--- src/rtl/rv16_pkg.sv ---
// rv16 shared package: execute-stage widths and multiply-unit state encoding.
// Imported by the M-extension datapath blocks.
package rv16_pkg;

    localparam int DATA_W = 16;

    localparam int MUL_CNT_W = $clog2(DATA_W);

    typedef enum logic [1:0] {
        IDLE = 2'd0,
        RUN  = 2'd1,
        NEG  = 2'd2
    } mul_state_t;

endpackage

--- src/rtl/rv16_mul_unit.sv ---
// rv16 sequential radix-2 shift-add multiplier.
// Full 2*DATA product, fixed DATA+1 cycle latency, start/busy/done handshake.
module rv16_mul_unit
    import rv16_pkg::*;
#(
    parameter int DATA = DATA_W
) (
    input  logic            clk,
    input  logic            rst_n,
    input  logic            start,
    input  logic            mul_signed,
    input  logic [DATA-1:0] rs1_mul_in,
    input  logic [DATA-1:0] rs2_mul_in,
    output logic            busy,
    output logic            done,
    output logic [DATA-1:0] rd_mul_lo,
    output logic [DATA-1:0] rd_mul_hi
);

    localparam logic [MUL_CNT_W-1:0] CNT_LAST = MUL_CNT_W'(DATA - 1);

    mul_state_t           state;
    logic [MUL_CNT_W-1:0] count;
    logic [DATA-1:0]      mcand;
    logic [DATA-1:0]      mlier;
    logic [DATA-1:0]      acc;
    logic                 neg;

    logic [DATA-1:0]      rs1_abs;
    logic [DATA-1:0]      rs2_abs;
    logic                 neg_in;
    logic [DATA:0]        sum;
    logic [2*DATA-1:0]    prod;
    logic [2*DATA-1:0]    prod_fin;

    // Operand magnitudes and sign, plus one add step with carry and final fix-up
    always_comb begin
        rs1_abs  = rs1_mul_in;
        rs2_abs  = rs2_mul_in;
        neg_in   = 1'b0;
        if (mul_signed) begin
            rs1_abs = rs1_mul_in[DATA-1] ? -rs1_mul_in : rs1_mul_in;
            rs2_abs = rs2_mul_in[DATA-1] ? -rs2_mul_in : rs2_mul_in;
            neg_in  = rs1_mul_in[DATA-1] ^ rs2_mul_in[DATA-1];
        end
        sum      = {1'b0, acc} + (mlier[0] ? {1'b0, mcand} : '0);
        prod     = {acc, mlier};
        prod_fin = neg ? -prod : prod;
    end

    assign busy = (state != IDLE);

    // Control FSM and datapath registers
    always_ff @(posedge clk or negedge rst_n) begin
        if (!rst_n) begin
            state     <= IDLE;
            count     <= '0;
            mcand     <= '0;
            mlier     <= '0;
            acc       <= '0;
            neg       <= 1'b0;
            done      <= 1'b0;
            rd_mul_lo <= '0;
            rd_mul_hi <= '0;
        end else begin
            done <= 1'b0;
            case (state)
                IDLE: begin
                    if (start) begin
                        mcand <= rs1_abs;
                        mlier <= rs2_abs;
                        neg   <= neg_in;
                        acc   <= '0;
                        count <= '0;
                        state <= RUN;
                    end
                end
                RUN: begin
                    acc   <= sum[DATA:1];
                    mlier <= {sum[0], mlier[DATA-1:1]};
                    count <= count + 1'b1;
                    if (count == CNT_LAST) begin
                        state <= NEG;
                    end
                end
                NEG: begin
                    rd_mul_lo <= prod_fin[DATA-1:0];
                    rd_mul_hi <= prod_fin[2*DATA-1:DATA];
                    done      <= 1'b1;
                    state     <= IDLE;
                end
                default: begin
                    state <= IDLE;
                end
            endcase
        end
    end

endmodule

--- config.mk ---
export PLATFORM = ihp-sg13g2
export DESIGN_NAME = rv16_mul_unit
export DESIGN_NICKNAME = d
export VERILOG_FILES = /design/src/rtl/rv16_pkg.sv /design/src/rtl/rv16_mul_unit.sv
export SDC_FILE = /design/constraint.sdc
export NUM_CORES = 1
export LEC_CHECK = 0
export ABC_AREA = 1
export BUFFER_PORTS_ARGS = -buffer_cell sg13g2_buf_2
export CAP_MARGIN = 20
export CORE_ASPECT_RATIO = 1.75
export CORE_UTILIZATION = 50
export CTS_BUF_LIST = sg13g2_buf_4 sg13g2_buf_8
export DETAILED_ROUTE_END_ITERATION = 10
export PLACE_DENSITY = 0.71
export REMOVE_ABC_BUFFERS = 1
export SYNTH_ARGS = -nofsm -noshare
export SYNTH_HDL_FRONTEND = slang
export SYNTH_SLANG_ARGS = --single-unit
--- constraint.sdc ---
create_clock -name clk -period 5 [get_ports clk]
set_clock_uncertainty 0.1 [all_clocks]
set_input_delay 1 -clock clk [delete_from_list [all_inputs] [get_ports clk]]
set_output_delay 1 -clock clk [all_outputs]
set_load 0.02 [all_outputs]
Word level (Yosys, flattened, before mapping)
Cells that the tools add are included.

Input bits: 36. Logic and storage cells: 43. Output and inout bits: 34. Flip-flop bits (word level): 88.

Bitwise operators: 1. Reduce and logical (&&, ||, !) cells: 6. $add $sub $neg: 5. Eq/ne operators: 5. Multiplexer cells: 17.

Operators with widths (count): 16-bit 2-to-1 mux (7); 16-bit case mux with 2 select lines (2); 32-bit 2-to-1 mux (1); 16-bit negation (2); 32-bit negation (1); 16-bit by 16-bit adder with 17-bit output (1); 4-bit case mux with 2 select lines (1); 2-bit AND reduction (3); 4-bit by 1-bit adder with 4-bit output, second input constant (1); 4-bit == test, second input constant (1); 2-bit 2-to-1 mux (2); 4-bit 2-to-1 mux (1); 2-bit inequality test, second input constant (2); 2-bit case mux with 2 select lines (1); 2-bit nonzero test (2); 2-bit by 1-bit == test with 1-bit output, second input constant (1); 2-bit == test, second input constant (1); 2-bit zero test (1); 1-bit 2-to-1 mux (2); 1-bit bitwise XOR (1).

Longest topological paths before layout
Gate-level depths: netlist of the first run.

Word-level depth: 5. Depth in mapped cells: 21. Gate-level depth less buffers: 20.

Least setup slack after synthesis of the first run
No wires, ideal clock.

Path type: input to register. Start: input rs2_mul_in[2]. End: register mlier[14]. Data required time: 4770 ps. Path buffers: 0. Setup slack: 2575 ps. Stages: 13. Setup time: 130 ps. Data arrival time: 2195 ps. Cell sequence: inv_1 -> nand3_1 -> or2_1 -> nor4_1 -> nand3_1 -> nor2_1 -> inv_1 -> nor3_1 -> nand3_1 -> nand2_1 -> xnor2_1 -> o21ai_1 -> o21ai_1.

Word-level cells in the longest chain between the ends: 5.

Ends and longest elaborated chain: start, declared (RTL line rv16_mul_unit.sv:13) `input logic [DATA-1:0] rs2_mul_in,`; 16-bit negation (RTL line rv16_mul_unit.sv:43) `rs2_abs = rs2_mul_in[DATA-1] ? -rs2_mul_in : rs2_mul_in;`; 16-bit 2-to-1 mux (RTL line rv16_mul_unit.sv:43); 16-bit 2-to-1 mux (RTL line rv16_mul_unit.sv:41) `if (mul_signed) begin`; 16-bit 2-to-1 mux (RTL line rv16_mul_unit.sv:69) `if (start) begin`; 16-bit case mux with 2 select lines (RTL line rv16_mul_unit.sv:67) `case (state)`; end signal, assigned (RTL line rv16_mul_unit.sv:71) `mlier <= rs2_abs;`; end signal, assigned (RTL line rv16_mul_unit.sv:80) `mlier <= {sum[0], mlier[DATA-1:1]};`; end, declared (RTL line rv16_mul_unit.sv:25) `logic [DATA-1:0] mlier;`.

Every way passes these cells. The select of a mux whose other input is x is not followed. A chain may end at the register's enable or synchronous reset.

Final worst setup path of the first run
Start: input rs1_mul_in[0]. End: register mcand[15].

Word-level cells in the longest chain between the ends: 3.

Ends and longest elaborated chain: start, declared (RTL line rv16_mul_unit.sv:12) `input logic [DATA-1:0] rs1_mul_in,`; 16-bit negation (RTL line rv16_mul_unit.sv:42) `rs1_abs = rs1_mul_in[DATA-1] ? -rs1_mul_in : rs1_mul_in;`; 16-bit 2-to-1 mux (RTL line rv16_mul_unit.sv:42); 16-bit 2-to-1 mux (RTL line rv16_mul_unit.sv:41); end signal, assigned (RTL line rv16_mul_unit.sv:70) `mcand <= rs1_abs;`; end, declared (RTL line rv16_mul_unit.sv:24) `logic [DATA-1:0] mcand;`.

Every way passes these cells.

==> results of run 1 <==
-- state kept, by name (all words and copies together) (netlist names) --
signal	flops
count	4
acc	16
rd_mul_hi	16
mlier	16
mcand	16
done	1
neg	1
state	2
rd_mul_lo	16
-- per-layer routing --
layer | vias to the layer above | global-route usage | part of all wire
Metal5 | - | 0 | 0
Metal1 | 2519 | - | -
Metal3 | 167 | 0.113 | 0.38
Metal4 | 0 | 0.000604 | 0.053
Metal2 | 2092 | 0.242 | 0.57
-- final timing paths --
kind,slack [ns],cells past startpoint,to
min in group asynchronous,0.89,1,mlier[5]$_DFFE_PN0P_
worst min register to register,0.19,2,count[3]$_DFFE_PN0P_
worst max register to register,2.59,16,rd_mul_hi[14]$_DFFE_PN0P_
worst min-delay path,0.19,2,count[3]$_DFFE_PN0P_
max in group asynchronous,3.00,5,mcand[2]$_DFFE_PN0P_
worst max-delay path,2.36,13,mcand[15]$_DFFE_PN0P_
-- per-stage QoR --
| step | worst slack, ns | hold WS, ns | power [mW] | utilization |
|---|---|---|---|---|
| final | 2.36 | 0.188 | 3.06 | 0.567 |
| after detailed placement | 2.14 | 0.177 | 2.64 | 0.543 |
| after floorplan | 2.34 | 0.162 | 2.25 | - |
| after global routing | 2.18 | 0.209 | 3.25 | 0.567 |
| after CTS | 2.38 | 0.186 | 3.07 | 0.567 |
| after global placement | 2.27 | 0.173 | 2.59 | 0.543 |
-- worst max-delay path: stages --
cell,delay (ns)
buf_2,0.07
inv_1,0.06
nand3b_1,0.17
nand2b_1,0.16
nor4_1,0.26
nand3b_1,0.17
nor2_1,0.10
inv_1,0.06
nor3_1,0.16
nand3b_1,0.16
o21ai_1,0.12
nand3_1,0.09
o21ai_1,0.06
-- layout by cell type, fill, tap and decap left out, types with 7 or more instances in the layout --
cell type,count
buf_1,49
nand3b_1,12
buf_2,69
o21ai_1,86
xor2_1,7
nor3_1,11
a21oi_1,86
nand3_1,35
xnor2_1,48
nand2b_1,9
nand2_1,64
nor2b_1,8
inv_1,87
dfrbpq_1,88
buf_8,17
nor2_1,90
-- power by group through the flow --
stage          logic [mW]  clock network, mW  registers [mW]
5_1_grt              1.24              0.463            1.54
4_1_cts              1.11              0.438            1.52
2_1_floorplan       0.675                  0            1.58
3_5_place_dp         1.11                  0            1.53
3_3_place_gp         1.07                  0            1.52
6_report             1.11              0.428            1.52
-- cells by family after synthesis --
kind of cell | Yosys count | synth area share
simple gates | 249 | 0.218
buf+inv | 110 | 0.0762
flops | 88 | 0.450
mux | 1 | 0.00190
xor+xnor | 55 | 0.0834
compound gates | 177 | 0.170
-- cells in the mapped netlist (2+ instances only) --
master / instances
nor4_1: 2
nand3b_1: 12
nor3_2: 5
o21ai_1: 86
nor2b_1: 8
a21o_1: 2
a21oi_1: 86
inv_1: 79
and3_1: 3
dfrbpq_1: 88
nand3_1: 35
nand4_1: 3
buf_1: 25
nand2_2: 4
xnor2_1: 48
nand2_1: 64
buf_4: 2
nor3_1: 11
nand2b_1: 9
xor2_1: 7
nor2_1: 90
-- layout make-up --
class                   count  area [µm²]
inverters                  80         441
repair buffers            118         982
multi-input cells         482        4530
flip-flops and latches     88        4310
clock inverters             8        43.5
fillers                  1077        8190
clock buffers              17         401
==> results.ini, run 1 <==
[clock_network]
cts_buffers = 17
cts_tree = built
clkSinkCount = 88
clockRootBuffer = buf_8
clk_latency_ns = 0.23
cts_resized = 0
post_cts.repair.setup_buffers = 0
clock_path_buffers = 2
ctsHoldBuffers = 0
htree_levels = 4
clkTransAtPathRegs_ns = 0.03

[worst_hold_path]
hold_start = count[3]$_DFFE_PN0P_
worst_hold_path_type = flip-flop to flip-flop

[synthesis]
ys_warn_count = 1
yosysTopAreaCellShare = 0.450
syn_inst = 680
synth-main-ff-cell = dfrbpq_1
synth_cell_types = 32
yosys.area.top_type = dfrbpq_1
ys_ff_latch = 88
syn_avg_cell_area_um2 = 14.1
synth_area_leaders = dfrbpq_1 (45%), a21oi_1 (8.2%), o21ai_1 (8.2%)
ys_seq_area_frac = 0.450
synth_area_um2 = 9570

[global_routing]
grt_max_degree = 17
antenna_found_initial = 0
grt-ovfl-total = 0
grt_usage = 0.0849
grt_pass1_vias = 4575
grt_pass1_wl_um = 29500

[power]
p_per_area_nw_per_um2 = 285
power.internal_mw = 2.05
max-vdd-ir-drop_uv = 3020
clkPwrFrac = 0.140
pwr-share-comb = 0.363
seq_power_share = 0.497
p_sw_mw = 1.00
swShare = 0.328
p_leak_nw = 559

[sta]
max_freq_ghz = 0.379
post-route-min-period_ns = 2.64
maxSlewHeadroom = 0.837
tightest_slew_ns = 0.409
slew_viol_final = 0
finalCritPeriodShare = 0.527
grt_setup_unrepaired = false
finalSetupViolCount = 0
fin_setup_tns_ns = 0
hold_violations = 0
drv_fanout = 1

[setup_path]
crit_arrival_ns = 2.63
cp.required_ns = 4.99
reg2reg_from = mlier[0]$_DFFE_PN0P_
path_class = input pin to flip-flop
cp-startpoint = rs1_mul_in[0]
worstSetupStartpointType = input pin
end_kind = flip-flop
crit_fanout = 3

[detailed_routing]
avgRoutedWirePerCell_um = 23.3
wl_metal2_um = 10500
first_pass_iters = 4
postRouteWirelength_um = 18500
wl_metal3_um = 6980
drtAntennaViolNets = 0
wl_metal4_um = 986
drc = 0
routed_via_density = 6.03
vias = 4778
first_iter_violations = 319

[floorplan]
io_pins = 70
die_area_um2 = 30400
start_util = 0.506
nWellTaps = 0
die_w_um = 140
die_h_um = 218
coreArea_um2 = 18900
rows = 48

[placed_design]
dp_cells = 768
io_buffers = 69
gp_congestion = 0.516
dp_hpwl_um = 15100
dpl_cell_area_um2 = 10300

[final_layout]
synthToLayoutAreaGrowth_pct = 11.9
fin_nets = 823
final_cell_area_um2 = 10700
drive_gt1_frac = 0.125
finalNonFillerCells = 793
diodes = 0

[run_status]
violations = fanout limit
outcome = finished, violations left

[run]
maxCapViolCount = 0

(Power assumes the default switching activity.)
==> inputs of run 2 (changes only) <==
--- a/config.mk
+++ b/config.mk
@@ -12,7 +12,7 @@
 export CORE_UTILIZATION = 50
 export CTS_BUF_LIST = sg13g2_buf_4 sg13g2_buf_8
 export DETAILED_ROUTE_END_ITERATION = 10
-export PLACE_DENSITY = 0.71
+export PLACE_DENSITY = 0.74
 export REMOVE_ABC_BUFFERS = 1
 export SYNTH_ARGS = -nofsm -noshare
 export SYNTH_HDL_FRONTEND = slang
==> constraint.sdc (replaced) <==
create_clock -name clk -period 2.4 [get_ports clk]
set_clock_uncertainty 0.1 [all_clocks]
set_input_delay 0.48 -clock clk [delete_from_list [all_inputs] [get_ports clk]]
set_output_delay 0.48 -clock clk [all_outputs]
set_load 0.02 [all_outputs]
==> results.ini, run 2 (synthesized netlist as in run 1, its figures left out) <==
[run_status]
outcome = finished, violations left
violations = fanout limit

[clock_network]
clkSinkCount = 88
cts_tree = built
cts_buffers = 17
clock_path_buffers = 2
clk_latency_ns = 0.23
clockRootBuffer = buf_8
clkTransAtPathRegs_ns = 0.03
htree_levels = 4

[power]
power.internal_mw = 4.30
swShare = 0.329
max-vdd-ir-drop_uv = 13000
p_leak_nw = 559
p_sw_mw = 2.11
pwr-share-comb = 0.366
p_per_area_nw_per_um2 = 593
clkPwrFrac = 0.140
seq_power_share = 0.493

[worst_hold_path]
hold_start = count[3]$_DFFE_PN0P_
hold_end = count[3]$_DFFE_PN0P_
worst_hold_path_type = flip-flop to flip-flop
hold_path_depth = 2

[detailed_routing]
wl_metal2_um = 10600
avgRoutedWirePerCell_um = 23.4
first_iter_violations = 323
drtAntennaViolNets = 0
wl_metal4_um = 1240
routed_via_density = 6.08
first_pass_iters = 4
vias = 4890
drc = 0
postRouteWirelength_um = 18800
wl_metal3_um = 6930

[floorplan]
nWellTaps = 0
coreArea_um2 = 18900
die_w_um = 140
die_h_um = 218
die_area_um2 = 30400
rows = 48
start_util = 0.506
io_pins = 70

[final_layout]
drive_gt1_frac = 0.127
final_cell_mix = nor2_1 (90), dfrbpq_1 (88), inv_1 (87), o21ai_1 (86), a21oi_1 (85)
synthToLayoutAreaGrowth_pct = 12.9
fin_nets = 834
post-route-util = 0.572
mostFrequentLayoutCell = nor2_1
diodes = 0
finalNonFillerCells = 804

[setup_path]
crit_arrival_ns = 2.26
max_stage_delay_ns = 0.24
end_kind = flip-flop
crit_chain = buf_4 -> inv_4 -> o21ai_1 -> a21oi_2 -> a21oi_2 -> nand2_1 -> nand2_1 -> nand2_1 -> nand2_1 -> nand3_1 -> nand2_1 -> nand3_1 -> nand2_1 -> nand3_1 -> nand2_1 -> nand3_1 -> nand2_1 -> nand2_1 -> nand2_1 -> nand2_1 -> nand2_1
cp.required_ns = 2.42
r2r_cells = 21
crit_fanout = 7
cp_common_cell = nand2_1
path_delay_family = simple AND/OR/NAND/NOR gates
r2r_setup_slack_ns = 0.16
reg2reg_from = mlier[0]$_DFFE_PN0P_
slowest_stage = dfrbpq_1
path_class = flip-flop to flip-flop
worstSetupStartpointType = flip-flop
worst-path-buf-inv = 2
reg2reg_to = acc[15]$_DFFE_PN0P_

[sta]
max_freq_ghz = 0.446
slew_viol_final = 0
finalSetupViolCount = 0
drv_fanout = 1
finalCritPeriodShare = 0.934
setup_ws_ns = 0.159
post-route-min-period_ns = 2.24
tightest_slew_ns = 0.476
maxSlewHeadroom = 0.810
hold_violations = 0

[global_routing]
grt_max_degree = 17
grt_pass1_wl_um = 29600
grt_pass1_vias = 4567
grt_usage = 0.0861
grt-ovfl-total = 0
antenna_found_initial = 0

[placed_design]
dp_hpwl_um = 15200
io_buffers = 69
gp_congestion = 0.517
place_ws_ns = 0.0907
dp_cells = 777

[run]
maxCapViolCount = 0

## run 2: power by group through the flow
| stage | Combinational [mW] | Sequential, mW | Clock, mW |
|---|---|---|---|
| after floorplan | 1.41 | 3.29 | 0 |
| after global placement | 2.25 | 3.16 | 0 |
| after global routing | 2.63 | 3.22 | 0.979 |
| after CTS | 2.34 | 3.17 | 0.920 |
| after detailed placement | 2.33 | 3.18 | 0 |
| final | 2.35 | 3.16 | 0.900 |
## run 2: layout make-up
class / count / area (µm²)
clock inverter: 8 / 43.5
fill: 1060 / 8090
multi-input combinational: 482 / 4540
inverter: 80 / 441
timing repair buffer: 129 / 1070
sequential: 88 / 4310
clock buffer: 17 / 401
## run 2: layer usage
layer   vias to the layer above  GRT usage  share of wire
Metal5                        -          0              0
Metal4                        0    0.00272          0.066
Metal3                      189      0.113           0.37
Metal2                     2152      0.245           0.57
Metal1                     2549          -              -
## run 2: how the worst max path moves through the flow
stage	from	end	slack (ns)	depth (start not counted)
2_1_floorplan	start	mlier[10]$_DFFE_PN0P_	0.26	5
3_3_place_gp	rs1_mul_in[0]	mcand[15]$_DFFE_PN0P_	0.19	13
3_5_place_dp	rs1_mul_in[0]	mcand[14]$_DFFE_PN0P_	0.09	13
4_1_cts	mlier[0]$_DFFE_PN0P_	acc[15]$_DFFE_PN0P_	0.17	21
5_1_grt	mlier[0]$_DFFE_PN0P_	acc[15]$_DFFE_PN0P_	-0.02	21
6_report	mlier[0]$_DFFE_PN0P_	acc[15]$_DFFE_PN0P_	0.16	21
## run 2: tightest hold or removal path: stages (launching register included)
cell,delay [ns]
dfrbpq_1,0.18
a21oi_1,0.05
a21oi_1,0.03
## run 2: stage by stage
stage / hold WS, ns / TNS [ns] / cell area, µm² / total power [mW]
floorplan: 0.162 / 0 / 9280 / 4.69
global placement: 0.172 / 0 / 10300 / 5.41
detailed placement: 0.187 / 0 / 10300 / 5.51
CTS: 0.198 / 0 / 10800 / 6.43
global route: 0.214 / -0.0227 / 10800 / 6.83
finish: 0.196 / 0 / 10800 / 6.41
## run 2: repair_timing
action | in CTS | in global routing
hold buffers | 0 | 0
setup buffers | 0 | 2
endpoints found under the setup margin | 0 | 2
gates resized for setup | 0 | 3
==> inputs of run 3 (changes only) <==
--- a/config.mk
+++ b/config.mk
@@ -9,6 +9,7 @@
 export BUFFER_PORTS_ARGS = -buffer_cell sg13g2_buf_2
 export CAP_MARGIN = 20
 export CORE_ASPECT_RATIO = 1.75
+export CORE_MARGIN = 20
 export CORE_UTILIZATION = 50
 export CTS_BUF_LIST = sg13g2_buf_4 sg13g2_buf_8
 export DETAILED_ROUTE_END_ITERATION = 10
==> results.ini, run 3 (synthesized netlist as in run 1, its figures left out) <==
[power]
p_leak_nw = 526
pwr-share-comb = 0.366
swShare = 0.330
seq_power_share = 0.493
max-vdd-ir-drop_uv = 8510
power_mw = 6.42
p_sw_mw = 2.12
clkPwrFrac = 0.141
power.internal_mw = 4.30
p_per_area_nw_per_um2 = 595

[sta]
hold_slack_ns = 0.193
tightest_slew_ns = 0.436
drv_fanout = 1
max_freq_ghz = 0.460
slew_viol_final = 0
finalCritPeriodShare = 0.906
finalSetupViolCount = 0
fin_setup_tns_ns = 0
grt_setup_unrepaired = false
hold_violations = 0
setup_ws_ns = 0.226
post-route-min-period_ns = 2.17
maxSlewHeadroom = 0.826

[setup_path]
cp.required_ns = 2.42
slowest_stage = nand4_1
cp_common_cell = nand3_1
crit_arrival_ns = 2.19
crit_chain = inv_1 -> nand4_1 -> nor3_2 -> nand4_1 -> nor3_2 -> nand3_1 -> nor3_2 -> nand3_1 -> nand2_2 -> nand3_1 -> nand2_2 -> nand3_1 -> nand2_1 -> nand2_2 -> nand3_1 -> nand2_1
path_class = flip-flop to flip-flop
max_stage_delay_ns = 0.24
end_kind = flip-flop
crit_fanout = 4
worstSetupStartpointType = flip-flop

[detailed_routing]
postRouteWirelength_um = 19300
first_pass_iters = 4
drtAntennaViolNets = 0
first_iter_violations = 285
vias = 4867
avgRoutedWirePerCell_um = 24.1
drc = 0
routed_via_density = 6.08

[final_layout]
fin_nets = 831
drive_gt1_frac = 0.134
mostFrequentLayoutCell = nor2_1
multi_input_area_um2 = 4540
diodes = 0
seqCellArea_um2 = 4310
final_cell_area_um2 = 10800
synthToLayoutAreaGrowth_pct = 12.7
num-fill-cells = 1087
finalNonFillerCells = 801
final_cell_mix = nor2_1 (90), inv_1 (87), dfrbpq_1 (87), o21ai_1 (86), a21oi_1 (85)
post-route-util = 0.583

[global_routing]
metal3_usage = 0.110
antenna_found_initial = 0
gr-usage-metal4 = 0.00265
grt.busiest_layer = Metal2
grt_max_degree = 17
grt-ovfl-total = 0
grt_pass1_wl_um = 30300
grt_use_metal2 = 0.242
grt_usage = 0.0840
grt_pass1_vias = 4667

[clock_network]
clk_latency_ns = 0.23
ctsHoldBuffers = 0
htree_levels = 4
clockRootBuffer = buf_8
clkSinkCount = 88
clock_path_buffers = 2
cts_tree = built
cts_buffers = 17
clkTransAtPathRegs_ns = 0.03

[run]
maxCapViolCount = 0

[placed_design]
dp_hpwl_um = 15600
io_buffers = 69
dp_cells = 775
dpl_cell_area_um2 = 10300
gp_congestion = 0.536
place_ws_ns = 0.110

[floorplan]
coreArea_um2 = 18500
start_util = 0.517
die_h_um = 223
io_pins = 70
rows = 47
nWellTaps = 0
die_area_um2 = 32200
die_w_um = 145

[worst_hold_path]
worst_hold_path_type = flip-flop to flip-flop

[run_status]
outcome = finished, violations left
violations = fanout limit

run 3: cell types whose count changed in the layout (fill, tap and decap cells not counted):
| cell | change |
|---|---|
| buf_2 | +6 |
| buf_4 | -1 |
| dfrbpq_1 | -1 |
| nor3_1 | +1 |
| buf_1 | -8 |
| dfrbpq_2 | +1 |
| nor3_2 | -1 |
run 3: path summary, 6_finish.rpt:
path | startpoint | end | slack, ns | cells past startpoint
worst max-delay path | mlier[2]$_DFFE_PN0P_ | rd_mul_hi[14]$_DFFE_PN0P_ | 0.23 | 16
worst min-delay path | count[3]$_DFFE_PN0P_ | count[3]$_DFFE_PN0P_ | 0.19 | 2
worst max register to register | mlier[2]$_DFFE_PN0P_ | rd_mul_hi[14]$_DFFE_PN0P_ | 0.23 | 16
worst min register to register | count[3]$_DFFE_PN0P_ | count[3]$_DFFE_PN0P_ | 0.19 | 2
max in group asynchronous | rst_n | rd_mul_lo[6]$_DFFE_PN0P_ | 1.20 | 4
min in group asynchronous | rst_n | mcand[9]$_DFFE_PN0P_ | 0.39 | 1
run 3: final cells by class:
type / instances / area share
clock inverters: 8 / 0.00404
inverters: 80 / 0.0409
repair buffers: 126 / 0.0974
clock buffers: 17 / 0.0372
flip-flops and latches: 88 / 0.400
multi-input cells: 482 / 0.421
run 3: power by group through the flow:
stage / clock network (mW) / logic, mW / registers [mW]
floorplan: 0 / 1.41 / 3.29
global placement: 0 / 2.26 / 3.16
detailed placement: 0 / 2.34 / 3.18
CTS: 0.922 / 2.36 / 3.17
global route: 0.977 / 2.65 / 3.21
finish: 0.903 / 2.35 / 3.16
run 3: per-layer routing:
metal / wire [µm] / vias to the layer above / part of all wire
Metal4: 1420 / 2 / 0.074
Metal5: 36 / - / 0.0019
Metal2: 10600 / 2149 / 0.55
Metal3: 7180 / 187 / 0.37
Metal1: - / 2529 / -
run 3: worst max-delay path, delay by kind of cell, from the launching register on:
family,cells,cell delay [ns]
AND/OR/NAND/NOR,15,1.72
buffers and inverters,1,0.08
flip-flops,1,0.18
run 3: timing repair:
action                     4_1_cts  5_1_grt
setup buffers                    0        1
setup endpoints to repair        0        2
hold endpoints to repair         0        0
resized for setup                0        3
